===== src/rtl/hitbox_pkg.sv =====
// Shared types and constants for the hitbox scanner: box field layout,
// packed box type, FSM state encoding and an index-width helper.
package hitbox_pkg;

   localparam int COORD_W = 10;

   // Field position inside one packed box, in units of COORD_W.
   localparam int F_X1 = 0;
   localparam int F_X2 = 1;
   localparam int F_Y1 = 2;
   localparam int F_Y2 = 3;

   localparam int X1_OFS = F_X1 * COORD_W;
   localparam int X2_OFS = F_X2 * COORD_W;
   localparam int Y1_OFS = F_Y1 * COORD_W;
   localparam int Y2_OFS = F_Y2 * COORD_W;
   localparam int BOX_W  = 4 * COORD_W;

   typedef struct packed {
      logic [COORD_W-1:0] y2;
      logic [COORD_W-1:0] y1;
      logic [COORD_W-1:0] x2;
      logic [COORD_W-1:0] x1;
   } box_t;

   typedef enum logic [1:0] {
      IDLE = 2'd0,
      SCAN = 2'd1,
      DONE = 2'd2
   } state_e;

   // A single-entry side still needs a 1-bit index register.
   function automatic int idx_width(input int n);
      return (n > 1) ? $clog2(n) : 1;
   endfunction

endpackage


===== src/rtl/hitbox_mux.sv =====
// Selects one packed box from a snapshot vector by index and unpacks it.
// Outputs are forced to zero while en_i is low.
module hitbox_mux #(
   parameter int N       = 4,
   parameter int COORD_W = hitbox_pkg::COORD_W,
   parameter int IDX_W   = hitbox_pkg::idx_width(N)
) (
   input  logic [N*4*COORD_W-1:0] boxes_i,
   input  logic [IDX_W-1:0]       idx_i,
   input  logic                   en_i,
   output logic [COORD_W-1:0]     x1_o,
   output logic [COORD_W-1:0]     x2_o,
   output logic [COORD_W-1:0]     y1_o,
   output logic [COORD_W-1:0]     y2_o
);
   import hitbox_pkg::*;

   // NOTE: every output gets a default before the loop, so no latch is inferred.
   always_comb begin
      x1_o = '0;
      x2_o = '0;
      y1_o = '0;
      y2_o = '0;
      for (int k = 0; k < N; k++) begin
         if (en_i && (idx_i == IDX_W'(k))) begin
            x1_o = boxes_i[k*4*COORD_W + F_X1*COORD_W +: COORD_W];
            x2_o = boxes_i[k*4*COORD_W + F_X2*COORD_W +: COORD_W];
            y1_o = boxes_i[k*4*COORD_W + F_Y1*COORD_W +: COORD_W];
            y2_o = boxes_i[k*4*COORD_W + F_Y2*COORD_W +: COORD_W];
         end
      end
   end

endmodule


===== src/rtl/hitbox_scanner.sv =====
// Per-frame collision sequencer: snapshots both box sets on start, walks every
// A x B pair through the external detector, then publishes the hit matrix.
module hitbox_scanner #(
   parameter int NUM_A   = 4,
   parameter int NUM_B   = 4,
   parameter int COORD_W = hitbox_pkg::COORD_W
) (
   input  logic                       clk,
   input  logic                       rst_n,
   input  logic                       start,
   input  logic [NUM_A*4*COORD_W-1:0] a_boxes,
   input  logic [NUM_B*4*COORD_W-1:0] b_boxes,
   input  logic [NUM_A-1:0]           a_valid,
   input  logic [NUM_B-1:0]           b_valid,
   output logic [COORD_W-1:0]         det_a_x1,
   output logic [COORD_W-1:0]         det_a_x2,
   output logic [COORD_W-1:0]         det_a_y1,
   output logic [COORD_W-1:0]         det_a_y2,
   output logic [COORD_W-1:0]         det_b_x1,
   output logic [COORD_W-1:0]         det_b_x2,
   output logic [COORD_W-1:0]         det_b_y1,
   output logic [COORD_W-1:0]         det_b_y2,
   input  logic                       det_result,
   output logic                       busy,
   output logic                       done,
   output logic [NUM_A*NUM_B-1:0]     hit_matrix,
   output logic [NUM_A-1:0]           hit_a,
   output logic [NUM_B-1:0]           hit_b
);
   import hitbox_pkg::*;

   localparam int N  = NUM_A * NUM_B;
   localparam int AW = idx_width(NUM_A);
   localparam int BW = idx_width(NUM_B);

   state_e                     state_q, state_d;
   logic [AW-1:0]              i_q, i_d;
   logic [BW-1:0]              j_q, j_d;
   logic [NUM_A*4*COORD_W-1:0] a_snap_q, a_snap_d;
   logic [NUM_B*4*COORD_W-1:0] b_snap_q, b_snap_d;
   logic [NUM_A-1:0]           a_valid_q, a_valid_d;
   logic [NUM_B-1:0]           b_valid_q, b_valid_d;
   logic [N-1:0]               work_q, work_d;
   logic [N-1:0]               matrix_q, matrix_d;
   logic [NUM_A-1:0]           hit_a_q, hit_a_d;
   logic [NUM_B-1:0]           hit_b_q, hit_b_d;

   logic [N-1:0]     work_upd;
   logic [NUM_A-1:0] row_or;
   logic [NUM_B-1:0] col_or;
   logic             last_pair;
   logic             scanning;

   assign scanning  = (state_q == SCAN);
   assign last_pair = (i_q == AW'(NUM_A-1)) && (j_q == BW'(NUM_B-1));

   hitbox_mux #(.N(NUM_A), .COORD_W(COORD_W), .IDX_W(AW)) u_mux_a (
      .boxes_i (a_snap_q),
      .idx_i   (i_q),
      .en_i    (scanning),
      .x1_o    (det_a_x1),
      .x2_o    (det_a_x2),
      .y1_o    (det_a_y1),
      .y2_o    (det_a_y2)
   );

   hitbox_mux #(.N(NUM_B), .COORD_W(COORD_W), .IDX_W(BW)) u_mux_b (
      .boxes_i (b_snap_q),
      .idx_i   (j_q),
      .en_i    (scanning),
      .x1_o    (det_b_x1),
      .x2_o    (det_b_x2),
      .y1_o    (det_b_y1),
      .y2_o    (det_b_y2)
   );

   // Working matrix with the current pair's result merged in; publication on
   // the last pair uses this so the final bit is included.
   always_comb begin
      work_upd = work_q;
      for (int a = 0; a < NUM_A; a++) begin
         for (int b = 0; b < NUM_B; b++) begin
            if ((i_q == AW'(a)) && (j_q == BW'(b))) begin
               work_upd[a*NUM_B+b] = det_result & a_valid_q[a] & b_valid_q[b];
            end
         end
      end
   end

   always_comb begin
      row_or = '0;
      col_or = '0;
      for (int a = 0; a < NUM_A; a++) begin
         for (int b = 0; b < NUM_B; b++) begin
            row_or[a] = row_or[a] | work_upd[a*NUM_B+b];
            col_or[b] = col_or[b] | work_upd[a*NUM_B+b];
         end
      end
   end

   always_comb begin
      state_d   = state_q;
      i_d       = i_q;
      j_d       = j_q;
      a_snap_d  = a_snap_q;
      b_snap_d  = b_snap_q;
      a_valid_d = a_valid_q;
      b_valid_d = b_valid_q;
      work_d    = work_q;
      matrix_d  = matrix_q;
      hit_a_d   = hit_a_q;
      hit_b_d   = hit_b_q;

      unique case (state_q)
         IDLE: begin
            if (start) begin
               state_d   = SCAN;
               a_snap_d  = a_boxes;
               b_snap_d  = b_boxes;
               a_valid_d = a_valid;
               b_valid_d = b_valid;
               i_d       = '0;
               j_d       = '0;
               work_d    = '0;
            end
         end
         SCAN: begin
            work_d = work_upd;
            if (last_pair) begin
               matrix_d = work_upd;
               hit_a_d  = row_or;
               hit_b_d  = col_or;
               i_d      = '0;
               j_d      = '0;
               state_d  = DONE;
            end else if (j_q == BW'(NUM_B-1)) begin
               j_d = '0;
               i_d = i_q + AW'(1);
            end else begin
               j_d = j_q + BW'(1);
            end
         end
         DONE:    state_d = IDLE;
         default: state_d = IDLE;
      endcase
   end

   // NOTE: state updates use non-blocking assignments; the snapshot registers
   // are plain flops (not a RAM), so they are reset along with everything else.
   always_ff @(posedge clk or negedge rst_n) begin
      if (!rst_n) begin
         state_q   <= IDLE;
         i_q       <= '0;
         j_q       <= '0;
         a_snap_q  <= '0;
         b_snap_q  <= '0;
         a_valid_q <= '0;
         b_valid_q <= '0;
         work_q    <= '0;
         matrix_q  <= '0;
         hit_a_q   <= '0;
         hit_b_q   <= '0;
      end else begin
         state_q   <= state_d;
         i_q       <= i_d;
         j_q       <= j_d;
         a_snap_q  <= a_snap_d;
         b_snap_q  <= b_snap_d;
         a_valid_q <= a_valid_d;
         b_valid_q <= b_valid_d;
         work_q    <= work_d;
         matrix_q  <= matrix_d;
         hit_a_q   <= hit_a_d;
         hit_b_q   <= hit_b_d;
      end
   end

   assign busy       = scanning;
   assign done       = (state_q == DONE);
   assign hit_matrix = matrix_q;
   assign hit_a      = hit_a_q;
   assign hit_b      = hit_b_q;

endmodule


===== config.mk =====
export PLATFORM = asap7
export DESIGN_NAME = hitbox_scanner
export DESIGN_NICKNAME = d
export VERILOG_FILES = /design/src/rtl/hitbox_pkg.sv /design/src/rtl/hitbox_mux.sv /design/src/rtl/hitbox_scanner.sv
export SDC_FILE = /design/constraint.sdc
export NUM_CORES = 1
export LEC_CHECK = 0
export ABC_CLOCK_PERIOD_IN_PS = 410
export BUFFER_PORTS_ARGS = -buffer_cell BUFx4_ASAP7_75t_R
export CAP_MARGIN = 0
export CORE_AREA = 1 1 35 18.3
export CORNER = WC
export DETAILED_ROUTE_END_ITERATION = 7
export DIE_AREA = 0 0 36 19.3
export PLACE_DENSITY = 0.74
export SYNTH_ARGS = -nofsm -noshare
export SYNTH_HDL_FRONTEND = slang
export SYNTH_SLANG_ARGS = --single-unit

===== constraint.sdc =====
# times in ps, capacitances in fF
create_clock -name clk -period 410 [get_ports clk]
set_input_delay 61.5 -clock clk [delete_from_list [all_inputs] [get_ports clk]]
set_output_delay 61.5 -clock clk [all_outputs]
set_load 1 [all_outputs]

==> metrics.txt, run 1 <==
# TYPE chip_impl_metric gauge
chip_impl_info{name="status",value="complete, but fails checks"} 1
chip_impl_info{name="failed_checks",value="setup timing"} 1
chip_impl_metric{name="synth_seq_area_share",unit="%"} 55.0
chip_impl_info{name="final_cell_mix",value="BUFx2, BUFx4, DFFASRHQNx1, TIEHIx1, AO21x1"} 1
chip_impl_metric{name="power.leakage",unit="nW"} 4250
chip_impl_metric{name="area_delta_synth_final",unit="%"} 48.0
chip_impl_info{name="crit_family",value="flip-flops"} 1
chip_impl_info{name="class_of_the_tightest_hold_or_removal_check",value="in2reg"} 1
chip_impl_metric{name="fin_hold_ws",unit="ps"} 6.33
chip_impl_metric{name="synth.distinct_cells",unit=""} 30
chip_impl_metric{name="timing_worst_slew_pin_value",unit="ps"} 185
chip_impl_info{name="cp_common_cell",value="NAND2x2"} 1
chip_impl_info{name="crit-reg2reg-launch",value="i_q[0]"} 1
chip_impl_metric{name="fillerInstances",unit=""} 2604
chip_impl_metric{name="proportion_of_netlist_area_held_by_the_largest_area_contributor",unit="%"} 55.0
chip_impl_metric{name="synthesis.instances",unit=""} 1671
chip_impl_metric{name="grt_max_degree",unit=""} 66
chip_impl_metric{name="setup_viol_count_final",unit=""} 307
chip_impl_metric{name="placed_cell_area",unit="um^2"} 332
chip_impl_metric{name="maxSlewHeadroom",unit="%"} 42.2
chip_impl_metric{name="core_area",unit="um^2"} 578
chip_impl_metric{name="drcViolationCount",unit=""} 0
chip_impl_metric{name="detail_route.wl_per_cell",unit="um"} 2.32
chip_impl_info{name="root_buffer",value="BUFx8"} 1
chip_impl_metric{name="count_of_input_and_output_buffers",unit=""} 437
chip_impl_metric{name="yosys_register_bits",unit=""} 374
chip_impl_metric{name="p_total",unit="mW"} 4.85
chip_impl_info{name="worst_reg2reg_path_endpoint",value="hit_b[0]"} 1
chip_impl_metric{name="die-width",unit="um"} 36
chip_impl_metric{name="synth.cell_area",unit="um^2"} 258
chip_impl_metric{name="worst_setup_hold_path_clk_slew",unit="ps"} 28
chip_impl_metric{name="final-seq-area",unit="um^2"} 142
chip_impl_metric{name="dp.cells",unit=""} 2689
chip_impl_metric{name="number_of_h_tree_branching_levels",unit=""} 1
chip_impl_info{name="ordered_list_of_cells_on_the_worst_path",value="NAND2x2, INVx4, NAND2x2, BUFx3, OAI22x1, AO221x1, BUFx4"} 1
chip_impl_metric{name="grt_first_pass_wirelength",unit="um"} 11400
chip_impl_info{name="grt_setup_unrepaired",value="yes"} 1
chip_impl_info{name="critPathSlowestCell",value="DFFASRHQNx1"} 1
chip_impl_metric{name="critPathRequiredTime",unit="ps"} 349
chip_impl_metric{name="grtUsageTotal",unit="%"} 12.7
chip_impl_metric{name="timing_max_transition_violations_final",unit=""} 0
chip_impl_metric{name="yosysWarningCount",unit=""} 1
chip_impl_metric{name="critical_path_peak_fanout",unit=""} 5
chip_impl_metric{name="clk-insertion-delay-late",unit="ps"} 134
chip_impl_metric{name="worstRegToRegCells",unit=""} 9
chip_impl_metric{name="ioPinCount",unit=""} 438
chip_impl_info{name="timing.hold.worst.start",value="det_result"} 1
chip_impl_metric{name="fin_area",unit="um^2"} 382
chip_impl_metric{name="detailedRoute.firstIterationViolations",unit=""} 611
chip_impl_info{name="min_to",value="work_q[14]"} 1
chip_impl_metric{name="nNetsFinal",unit=""} 3386
chip_impl_metric{name="cpPeakStageDelay",unit="ps"} 119
chip_impl_metric{name="clock.fmax",unit="GHz"} 1.70
chip_impl_metric{name="via_per_inst",unit=""} 6.99
chip_impl_metric{name="hpwlAfterDp",unit="um"} 5350
chip_impl_metric{name="final_hold_viol_count",unit=""} 0
chip_impl_metric{name="cts-buffers-inserted",unit=""} 20
chip_impl_metric{name="final.min_clock_period",unit="ps"} 590
chip_impl_metric{name="postRouteWirelength",unit="um"} 7470
chip_impl_metric{name="drive_gt1_share",unit="%"} 44.6
chip_impl_metric{name="final_critical_path_setup_slack",unit="ps"} -180
chip_impl_info{name="layout.cells.most_common",value="BUFx2"} 1
chip_impl_metric{name="final-instance-count-excl-fill",unit=""} 3224
chip_impl_metric{name="first_global_vias",unit=""} 21411
chip_impl_metric{name="syn-mean-instance-area",unit="um^2"} 0.154
chip_impl_metric{name="gpl.final_weighted_congestion",unit=""} 0.591
chip_impl_info{name="yosys-top-cells-area",value="DFFASRHQNx1, AO21x1, AND2x2"} 1
chip_impl_metric{name="clock_skew",unit="ps"} 16.2
chip_impl_metric{name="floorplan.initialDensity",unit="%"} 44.6
chip_impl_metric{name="post-route-period-util",unit="%"} 144
chip_impl_info{name="crit_path_start_kind",value="register"} 1
chip_impl_metric{name="clock_sink_count",unit=""} 374
chip_impl_metric{name="cp_num_buf_inv",unit=""} 3
chip_impl_metric{name="antenna-diode-count",unit=""} 0
chip_impl_metric{name="min_delay_path_depth",unit=""} 3
chip_impl_metric{name="r2r_setup_slack",unit="ps"} -51
chip_impl_metric{name="worstPathArrival",unit="ps"} 528
chip_impl_metric{name="multi_input_comb_area",unit="um^2"} 99.6
chip_impl_metric{name="rows",unit=""} 63
chip_impl_info{name="critical_path.endpoint_type",value="output port"} 1
chip_impl_metric{name="timing.max_cap.violations",unit=""} 0
chip_impl_metric{name="cts_buffer_depth",unit=""} 3
chip_impl_metric{name="globalRouteOverflowTotal",unit=""} 0
chip_impl_metric{name="via_count",unit=""} 22531
chip_impl_metric{name="antenna_violating_nets_post_route",unit=""} 0
chip_impl_info{name="cell_type_with_the_highest_aggregate_area_in_the_netlist",value="DFFASRHQNx1"} 1
chip_impl_metric{name="irDropWorstVdd",unit="mV"} 7.32
chip_impl_metric{name="die_area",unit="um^2"} 695
chip_impl_metric{name="p_per_area",unit="mW/mm^2"} 12700
chip_impl_info{name="cts_tree",value="done"} 1
chip_impl_info{name="timing.setup.critical_path_class",value="reg2out"} 1
chip_impl_metric{name="first_pass_iters",unit=""} 6
chip_impl_metric{name="die-height",unit="um"} 19.3
## synth_stat cells
master       instances
INVx2                2
AND2x2             177
BUFx4f               1
NOR2x1             175
AO21x1             342
AND2x4               1
OAI22x1             93
BUFx3               13
OAI21x1              4
OR3x1               12
INVx1              197
DFFASRHQNx1        374
OA21x2              14
TIEHIx1              1
AND5x1               4
BUFx6f               1
INVx3                1
AND3x1               9
AOI21x1             18
OA31x2               6
OR2x2                6
NAND2x2              4
OA22x2               4
OR5x1                5
AO32x1               1
BUFx2              103
AND4x1               6
NAND2x1             12
AO221x1             80
OR4x1                5
## cells by family after synthesis
group | count (synthesis) | synth area share (%)
AO/OA/AOI/OAI | 562 | 23.7
AND/OR/NAND/NOR | 416 | 14.4
flip-flops | 374 | 55.0
buffers and inverters | 318 | 6.87
other | 1 | 0.0170
## registers in the layout (all words and copies together), names as in the netlist
name and cells:
a_snap_q 160, a_valid_q 4, b_snap_q 160, b_valid_q 4
hit_a 4, hit_b 4, hit_matrix 16, i_q 2
j_q 2, state_q 2, work_q 16
## per-layer routing
metal	GRT usage [%]	wire length [um]	vias to the layer above
M7	0	0	-
M2	30.3	2590	12124
M3	25.5	3510	1972
M1	-	-	7993
M6	0.114	10	0
M4	3.62	970	430
M5	3.03	391	12
## worst min-delay path: cells and delay by family
| kind | cells | cell delay [ps] |
|---|---|---|
| simple gates | 1 | 34 |
| compound gates | 1 | 28 |
| buf+inv | 1 | 40 |
## power breakdown
| part | leakage [nW] | switching (mW) | internal, mW |
|---|---|---|---|
| Combinational | 3220 | 1.15 | 1.39 |
| Clock | 171 | 0.295 | 0.304 |
| Sequential | 867 | 0.263 | 1.44 |
| Total | 4250 | 1.70 | 3.14 |
## per-stage QoR
| stage | util (%) | setup TNS, ps | setup WS [ps] |
|---|---|---|---|
| 2_1_floorplan | - | -2808 | -36.2 |
| 3_3_place_gp | 57.4 | -2602 | -38.5 |
| 3_5_place_dp | 57.4 | -2958 | -41.9 |
| 4_1_cts | 65.7 | -13985 | -179 |
| 5_1_grt | 66.0 | -20335 | -198 |
| 6_report | 66.0 | -16420 | -180 |
## cell type report
class	instances	area share, %
sequential	374	37.2
clock inverter	7	0.245
timing repair inverter	1	0.0153
timing repair buffer	1105	26.7
tie	374	4.29
inverter	200	2.33
clock buffer	27	1.93
tap	158	1.21
multi-input combinational	978	26.1
## how the worst max path moves through the flow
| stage | depth (start not counted) | endpoint | from | slack [ps] |
|---|---|---|---|---|
| global route | 7 | det_a_y1[5] | state_q[1] | -198 |
| CTS | 7 | det_a_x1[8] | state_q[1] | -179 |
| detailed placement | 8 | hit_matrix[12] | i_q[0] | -42 |
| global placement | 8 | hit_matrix[12] | state_q[0] | -39 |
| floorplan | 7 | det_b_x2[0] | state_q[0] | -36 |
| finish | 7 | det_b_y1[3] | state_q[1] | -180 |
## what timing repair did
action                                  4_1_cts  5_1_grt
cloned                                        2        0
setup buffers                                 2        3
endpoints found under the setup margin      215      329
endpoints found under the hold margin       393        3
pin swaps                                    13       11
hold buffers                                491        3
Power figures use the tool's default switching activity.
==> inputs of run 2 (changes only) <==
--- a/config.mk
+++ b/config.mk
@@ -12,7 +12,7 @@
 export CORNER = WC
 export DETAILED_ROUTE_END_ITERATION = 7
 export DIE_AREA = 0 0 36 19.3
-export PLACE_DENSITY = 0.74
+export PLACE_DENSITY = 0.78
 export SYNTH_ARGS = -nofsm -noshare
 export SYNTH_HDL_FRONTEND = slang
 export SYNTH_SLANG_ARGS = --single-unit
==> run 2 against run 1 <==
Against the previous run: the flow still finishes with violations (setup timing); cell count rose by 2.8%; register-to-register slack got worse by 11 ps; wire length rose by 17%; hold slack improved by 7.6 ps; total power rose by 12%; via count rose by 7.6%; critical endpoint is now det_b_x1[9]; largest cell class unchanged.
==> metrics.txt, run 2 (synthesis results as in run 1) <==
# TYPE chip_impl_metric gauge
chip_impl_info{name="status",value="complete, but fails checks"} 1
chip_impl_info{name="failed_checks",value="setup timing"} 1
chip_impl_metric{name="antenna-diode-count",unit=""} 0
chip_impl_metric{name="worstPathArrival",unit="ps"} 539
chip_impl_metric{name="count_of_input_and_output_buffers",unit=""} 437
chip_impl_info{name="crit-reg2reg-launch",value="i_q[1]"} 1
chip_impl_info{name="root_buffer",value="BUFx8"} 1
chip_impl_metric{name="power.leakage",unit="nW"} 5490
chip_impl_metric{name="r2r_setup_slack",unit="ps"} -62
chip_impl_metric{name="ioPinCount",unit=""} 438
chip_impl_metric{name="clock_sink_count",unit=""} 374
chip_impl_metric{name="dp.cells",unit=""} 2661
chip_impl_metric{name="gpl.final_weighted_congestion",unit=""} 0.587
chip_impl_metric{name="worstRegToRegCells",unit=""} 8
chip_impl_info{name="critPathSlowestCell",value="DFFASRHQNx1"} 1
chip_impl_metric{name="cts-buffers-inserted",unit=""} 20
chip_impl_metric{name="drive_gt1_share",unit="%"} 49.7
chip_impl_info{name="critical_path.endpoint_type",value="output port"} 1
chip_impl_metric{name="irDropWorstVdd",unit="mV"} 6.99
chip_impl_metric{name="maxSlewHeadroom",unit="%"} 31.9
chip_impl_info{name="timing.critical_path.to",value="det_b_x1[9]"} 1
chip_impl_metric{name="globalRouteOverflowTotal",unit=""} 0
chip_impl_metric{name="postRouteWirelength",unit="um"} 8760
chip_impl_metric{name="die-width",unit="um"} 36
chip_impl_info{name="cts_tree",value="done"} 1
chip_impl_metric{name="rows",unit=""} 63
chip_impl_info{name="ordered_list_of_cells_on_the_worst_path",value="BUFx3, OR3x2, BUFx4, OAI22x1, AO221x1, BUFx4f"} 1
chip_impl_metric{name="final_hold_viol_count",unit=""} 0
chip_impl_metric{name="fin_hold_ws",unit="ps"} 14.0
chip_impl_metric{name="final.min_clock_period",unit="ps"} 600
chip_impl_metric{name="timing_max_transition_violations_final",unit=""} 0
chip_impl_metric{name="cpPeakStageDelay",unit="ps"} 102
chip_impl_metric{name="area_delta_synth_final",unit="%"} 61.6
chip_impl_metric{name="critical_path_peak_fanout",unit=""} 8
chip_impl_metric{name="clock.fmax",unit="GHz"} 1.67
chip_impl_metric{name="clk-insertion-delay-late",unit="ps"} 131
chip_impl_metric{name="p_total",unit="mW"} 5.42
chip_impl_info{name="largestRegisters",value="a_snap_q: 160 flops, b_snap_q: 160 flops"} 1
chip_impl_info{name="worst_reg2reg_path_endpoint",value="hit_matrix[7]"} 1
chip_impl_metric{name="antenna_violating_nets_post_route",unit=""} 0
chip_impl_info{name="crit_start",value="state_q[0]"} 1
chip_impl_metric{name="final_critical_path_setup_slack",unit="ps"} -190
chip_impl_metric{name="post-route-period-util",unit="%"} 146
chip_impl_metric{name="cts_buffer_depth",unit=""} 3
chip_impl_metric{name="number_of_h_tree_branching_levels",unit=""} 1
chip_impl_metric{name="via_count",unit=""} 24238
chip_impl_info{name="layout.cells.most_common",value="BUFx2"} 1
chip_impl_metric{name="timing.max_cap.violations",unit=""} 0
chip_impl_metric{name="first_pass_iters",unit=""} 4
chip_impl_metric{name="hpwlAfterDp",unit="um"} 5310
chip_impl_metric{name="grt_first_pass_wirelength",unit="um"} 11900
chip_impl_info{name="class_of_the_tightest_hold_or_removal_check",value="in2async"} 1
chip_impl_metric{name="p_per_area",unit="mW/mm^2"} 13000
chip_impl_metric{name="detailedRoute.firstIterationViolations",unit=""} 671
chip_impl_metric{name="via_per_inst",unit=""} 7.31
chip_impl_metric{name="detail_route.wl_per_cell",unit="um"} 2.64
chip_impl_info{name="timing.setup.critical_path_class",value="reg2out"} 1
chip_impl_metric{name="critPathRequiredTime",unit="ps"} 349
chip_impl_metric{name="floorplan.initialDensity",unit="%"} 44.6
chip_impl_metric{name="fin_area",unit="um^2"} 416
chip_impl_metric{name="placed_cell_area",unit="um^2"} 329
chip_impl_metric{name="clock_skew",unit="ps"} 13.3
chip_impl_metric{name="worst_setup_hold_path_clk_slew",unit="ps"} 26
chip_impl_info{name="final_cell_mix",value="BUFx2, DFFASRHQNx1, TIEHIx1, BUFx4, AO21x1"} 1
chip_impl_metric{name="grtUsageTotal",unit="%"} 13.4
chip_impl_metric{name="nNetsFinal",unit=""} 3475
chip_impl_metric{name="first_global_vias",unit=""} 21857
chip_impl_metric{name="timing_worst_slew_pin_value",unit="ps"} 218
chip_impl_metric{name="drcViolationCount",unit=""} 0
chip_impl_metric{name="die_area",unit="um^2"} 695
chip_impl_info{name="grt_setup_unrepaired",value="yes"} 1
chip_impl_metric{name="die-height",unit="um"} 19.3
chip_impl_metric{name="grt_max_degree",unit=""} 69
chip_impl_metric{name="final-instance-count-excl-fill",unit=""} 3315
chip_impl_metric{name="core_area",unit="um^2"} 578
chip_impl_info{name="crit_path_start_kind",value="register"} 1
chip_impl_metric{name="setup_viol_count_final",unit=""} 354
## run 2: cell count changes in the layout (fill, tap and decap cells not counted), moves of 14 or more
cell | before | now
AND2x2 | 169 | 90
AND2x4 | 9 | 88
BUFx12f | 15 | 96
BUFx4 | 394 | 370
BUFx4f | 46 | 76
BUFx6f | 56 | 70
NOR2x1 | 173 | 66
NOR2x2 | 2 | 109
## run 2: routing by layer
| metal | vias up | GRT usage, % | wire [um] |
|---|---|---|---|
| M7 | - | 0 | 0 |
| M6 | 0 | 0 | 1 |
| M5 | 4 | 3.42 | 430 |
| M4 | 480 | 3.87 | 1350 |
| M3 | 2500 | 26.8 | 4180 |
| M2 | 13081 | 31.7 | 2790 |
| M1 | 8173 | - | - |
## run 2: layout make-up
| cell class | instances | area (um^2) |
|---|---|---|
| Clock inverter | 5 | 0.481 |
| Inverter | 200 | 8.89 |
| Sequential cell | 374 | 142 |
| Clock buffer | 31 | 8.06 |
| Timing Repair Buffer | 1194 | 125 |
| Timing Repair inverter | 1 | 0.117 |
| Tie cell | 374 | 16.4 |
| Tap cell | 158 | 4.61 |
| Multi-Input combinational cell | 978 | 111 |
| Fill cell | 2198 | 161 |
## run 2: worst max-delay path, delay by kind of cell, from the launching register on
kind                   cells  cell delay, ps
DFF                        1             102
AOI/OAI and AO/OA          2              72
buffers and inverters      3             151
and+or+nand+nor            1              78
## run 2: where the power goes
group / total, mW / internal [mW] / switching (mW)
combinational: 3.04 / 1.72 / 1.32
sequential: 1.75 / 1.44 / 0.310
clock: 0.624 / 0.327 / 0.298
total: 5.42 / 3.48 / 1.93
## run 2: what timing repair did
action / 4_1_cts / 5_1_grt
gates cloned: 19 / 39
hold buffers: 493 / 1
setup endpoints to repair: 171 / 429
endpoints found under the hold margin: 384 / 1
setup buffers: 18 / 53
pin swaps: 30 / 33
## run 2: how the worst min path moves through the flow
stage / from / endpoint / slack (ps) / cells after the start
after floorplan: rst_n / a_snap_q[0] / 33 / 0
after global placement: rst_n / b_snap_q[31] / 70 / 1
after detailed placement: rst_n / b_snap_q[70] / 68 / 1
after CTS: b_valid[0] / b_valid_q[0] / 1 / 3
after global routing: det_result / work_q[14] / 5 / 3
final: rst_n / b_snap_q[150] / 14 / 4
## run 2: per-stage QoR
step	util [%]	TNS [ps]	worst slack, ps
floorplan	-	-2808	-36.2
global placement	56.9	-3365	-46.4
detailed placement	56.9	-3513	-46.5
CTS	66.4	-16461	-188
global route	72.1	-25046	-208
finish	72.1	-20578	-190
==> inputs of run 3 (changes only) <==
--- a/config.mk
+++ b/config.mk
@@ -5,14 +5,14 @@
 export SDC_FILE = /design/constraint.sdc
 export NUM_CORES = 1
 export LEC_CHECK = 0
-export ABC_CLOCK_PERIOD_IN_PS = 410
+export ABC_CLOCK_PERIOD_IN_PS = 760
 export BUFFER_PORTS_ARGS = -buffer_cell BUFx4_ASAP7_75t_R
 export CAP_MARGIN = 0
 export CORE_AREA = 1 1 35 18.3
 export CORNER = WC
 export DETAILED_ROUTE_END_ITERATION = 7
 export DIE_AREA = 0 0 36 19.3
-export PLACE_DENSITY = 0.78
+export PLACE_DENSITY = 0.76
 export SYNTH_ARGS = -nofsm -noshare
 export SYNTH_HDL_FRONTEND = slang
 export SYNTH_SLANG_ARGS = --single-unit
==> constraint.sdc (replaced) <==
# times in ps, capacitances in fF
create_clock -name clk -period 760 [get_ports clk]
set_input_delay 114 -clock clk [delete_from_list [all_inputs] [get_ports clk]]
set_output_delay 114 -clock clk [all_outputs]
set_load 1 [all_outputs]
==> run 3 against run 2 <==
Against the previous run: non-clock buffer count decreased by 710; combinational power down 61%; global-route usage down 1.6 points; sequential cell count is the same; die area did not move; via count fell by 19%; the flow now finishes without violations; critical path depth shrank 1; critical endpoint is now det_b_y1[2]; highest routed layer unchanged; cell count down 21%.
==> metrics.txt, run 3 (synthesis results as in run 1) <==
# TYPE chip_impl_metric gauge
chip_impl_metric{name="via_per_inst",unit=""} 7.51
chip_impl_metric{name="gpl.final_weighted_congestion",unit=""} 0.601
chip_impl_metric{name="clock_skew",unit="ps"} 15.0
chip_impl_metric{name="wl_on_m2",unit="um"} 2320
chip_impl_metric{name="die-width",unit="um"} 36
chip_impl_metric{name="switching_share",unit="%"} 35.5
chip_impl_metric{name="die_area",unit="um^2"} 695
chip_impl_metric{name="m4RoutedLength",unit="um"} 1020
chip_impl_metric{name="r2r_setup_slack",unit="ps"} 166
chip_impl_metric{name="p_per_area",unit="mW/mm^2"} 7390
chip_impl_metric{name="clock.fmax",unit="GHz"} 1.34
chip_impl_metric{name="ioPinCount",unit=""} 438
chip_impl_metric{name="critical_path_peak_fanout",unit=""} 40
chip_impl_metric{name="detail_route.wl_per_cell",unit="um"} 2.69
chip_impl_metric{name="final-seq-area",unit="um^2"} 142
chip_impl_metric{name="critPathRequiredTime",unit="ps"} 646
chip_impl_metric{name="multi_input_comb_area",unit="um^2"} 98.4
chip_impl_metric{name="detailedRoute.firstIterationViolations",unit=""} 579
chip_impl_metric{name="hpwlAfterDp",unit="um"} 5270
chip_impl_metric{name="cpPeakStageDelay",unit="ps"} 153
chip_impl_metric{name="clock_power_share",unit="%"} 13.1
chip_impl_metric{name="core_area",unit="um^2"} 578
chip_impl_info{name="class_of_the_tightest_hold_or_removal_check",value="in2async"} 1
chip_impl_info{name="crit_start",value="j_q[1]"} 1
chip_impl_metric{name="fillerInstances",unit=""} 2829
chip_impl_metric{name="die-height",unit="um"} 19.3
chip_impl_info{name="top_routing_layer_in_use",value="M6"} 1
chip_impl_metric{name="grt_max_degree",unit=""} 83
chip_impl_metric{name="dp.cells",unit=""} 2555
chip_impl_metric{name="final_hold_viol_count",unit=""} 0
chip_impl_info{name="worst_reg2reg_path_endpoint",value="hit_a[3]"} 1
chip_impl_metric{name="drive_gt1_share",unit="%"} 30.1
chip_impl_info{name="crit_path_start_kind",value="register"} 1
chip_impl_metric{name="grtUsageTotal",unit="%"} 11.8
chip_impl_metric{name="globalRouteOverflowTotal",unit=""} 0
chip_impl_metric{name="cts_buffer_depth",unit=""} 3
chip_impl_metric{name="rows",unit=""} 63
chip_impl_metric{name="count_of_input_and_output_buffers",unit=""} 437
chip_impl_metric{name="postRouteWirelength",unit="um"} 7010
chip_impl_info{name="timing.critical_path.to",value="det_b_y1[2]"} 1
chip_impl_info{name="ordered_list_of_cells_on_the_worst_path",value="NAND2x1, NOR2x1, BUFx3, AO221x1, BUFx4"} 1
chip_impl_metric{name="nNetsFinal",unit=""} 2764
chip_impl_metric{name="setup_viol_count_final",unit=""} 0
chip_impl_metric{name="final.min_clock_period",unit="ps"} 745
chip_impl_metric{name="via_count",unit=""} 19552
chip_impl_metric{name="timing_max_transition_violations_final",unit=""} 0
chip_impl_metric{name="post-route-period-util",unit="%"} 98.0
chip_impl_metric{name="clock_sink_count",unit=""} 374
chip_impl_metric{name="antenna_violating_nets_post_route",unit=""} 0
chip_impl_info{name="critical_path.endpoint_type",value="output port"} 1
chip_impl_metric{name="worst_setup_hold_path_clk_slew",unit="ps"} 25
chip_impl_info{name="largestRegisters",value="a_snap_q: 160 flops, b_snap_q: 160 flops"} 1
chip_impl_info{name="timing.setup.critical_path_class",value="reg2out"} 1
chip_impl_metric{name="floorplan.initialDensity",unit="%"} 44.6
chip_impl_metric{name="irDropWorstVdd",unit="mV"} 3.77
chip_impl_metric{name="wl_m3",unit="um"} 3020
chip_impl_metric{name="power.switching",unit="mW"} 0.860
chip_impl_metric{name="antenna-diode-count",unit=""} 0
chip_impl_metric{name="combinationalPowerShare",unit="%"} 48.7
chip_impl_info{name="cts_tree",value="done"} 1
chip_impl_info{name="layout.cells.most_common",value="BUFx4"} 1
chip_impl_info{name="crit-reg2reg-launch",value="i_q[0]"} 1
chip_impl_info{name="critPathSlowestCell",value="DFFASRHQNx1"} 1
chip_impl_metric{name="cell_internal_power_dissipation",unit="mW"} 1.56
chip_impl_metric{name="maxSlewHeadroom",unit="%"} 8.74
chip_impl_metric{name="timing.max_cap.violations",unit=""} 0
chip_impl_metric{name="final-instance-count-excl-fill",unit=""} 2604
chip_impl_metric{name="first_pass_iters",unit=""} 6
chip_impl_metric{name="area_delta_synth_final",unit="%"} 27.0
chip_impl_metric{name="clk-insertion-delay-late",unit="ps"} 131
chip_impl_metric{name="power.leakage",unit="nW"} 3270
chip_impl_metric{name="worstRegToRegCells",unit=""} 8
chip_impl_metric{name="timing_worst_slew_pin_value",unit="ps"} 292
chip_impl_info{name="root_buffer",value="BUFx8"} 1
chip_impl_info{name="grt_setup_unrepaired",value="no"} 1
chip_impl_metric{name="seqPwrFrac",unit="%"} 38.2
chip_impl_info{name="final_cell_mix",value="BUFx4, DFFASRHQNx1, TIEHIx1, AO21x1, INVx1"} 1
chip_impl_metric{name="grt_first_pass_wirelength",unit="um"} 10300
chip_impl_metric{name="setup_total_negative_slack",unit="ps"} 0
chip_impl_info{name="status",value="finished clean"} 1
chip_impl_metric{name="number_of_h_tree_branching_levels",unit=""} 1
chip_impl_metric{name="drcViolationCount",unit=""} 0
chip_impl_metric{name="first_global_vias",unit=""} 17756
chip_impl_metric{name="worstPathArrival",unit="ps"} 631
chip_impl_metric{name="cts-buffers-inserted",unit=""} 20
run 3: changes by cell type in the layout (fill, tap and decap cells not counted), moves of 27 or more:
cell,before,now
BUFx3,35,8
BUFx4f,76,1
AND2x2,90,175
NOR2x1,66,175
BUFx4,370,436
NOR2x2,109,0
BUFx6f,70,8
AND2x4,88,3
BUFx2,544,28
BUFx12f,96,1
run 3: cell type report:
type / instances / area share (%)
tie: 374 / 5.00
inverter: 200 / 2.69
multi-input combinational: 978 / 30.1
clock inverter: 8 / 0.272
sequential: 374 / 43.3
timing repair buffer: 484 / 15.0
clock buffer: 28 / 2.21
tap: 158 / 1.41
run 3: worst min-delay path by stage:
stage	startpoint	end	slack, ps	cells after the start
6_report	rst_n	a_snap_q[105]	22	3
3_5_place_dp	hit_matrix[15]	hit_matrix[15]	84	1
5_1_grt	a_valid[0]	a_valid_q[0]	15	2
2_1_floorplan	hit_matrix[15]	hit_matrix[15]	79	1
3_3_place_gp	hit_matrix[15]	hit_matrix[15]	83	1
4_1_cts	rst_n	a_snap_q[25]	0.6	2
run 3: what timing repair did:
item,4_1_cts,5_1_grt
resized for setup,4,4
pin swaps,0,1
hold buffers,1,1
setup endpoints to repair,70,67
endpoints found under the hold margin,59,8
setup buffers,2,9
run 3: per-stage QoR:
stage                     hold slack [ps]  power (mW)  utilization [%]  instance area (um^2)  setup slack (ps)
after floorplan                      79.1        1.73                -                   274               249
after global placement               82.6        2.08             55.0                   318               116
after detailed placement             83.7        2.09             55.0                   318               103
after CTS                           0.573        2.41             56.5                   326             0.212
after global routing                 14.8        2.50             56.6                   327             0.221
final                                22.0        2.42             56.6                   327              15.4
run 3: worst max-delay path, delay by kind of cell, from the launching register on:
kind / cells / cell delay (ps)
buffers and inverters: 2 / 105
DFF: 1 / 153
AOI/OAI and AO/OA: 1 / 70
and+or+nand+nor: 2 / 134
run 3: power groups by stage:
stage | combinational, mW | clock, mW | sequential, mW
2_1_floorplan | 0.829 | 0 | 0.905
3_3_place_gp | 1.14 | 0 | 0.933
3_5_place_dp | 1.16 | 0 | 0.934
4_1_cts | 1.17 | 0.320 | 0.925
5_1_grt | 1.23 | 0.332 | 0.935
6_report | 1.18 | 0.316 | 0.924
run 3: routing by layer:
layer / up-vias / track usage (%)
M2: 10632 / 26.5
M3: 1680 / 21.4
M7: - / 0
M6: 0 / 0.0615
M5: 12 / 5.33
M1: 6751 / -
M4: 477 / 5.62
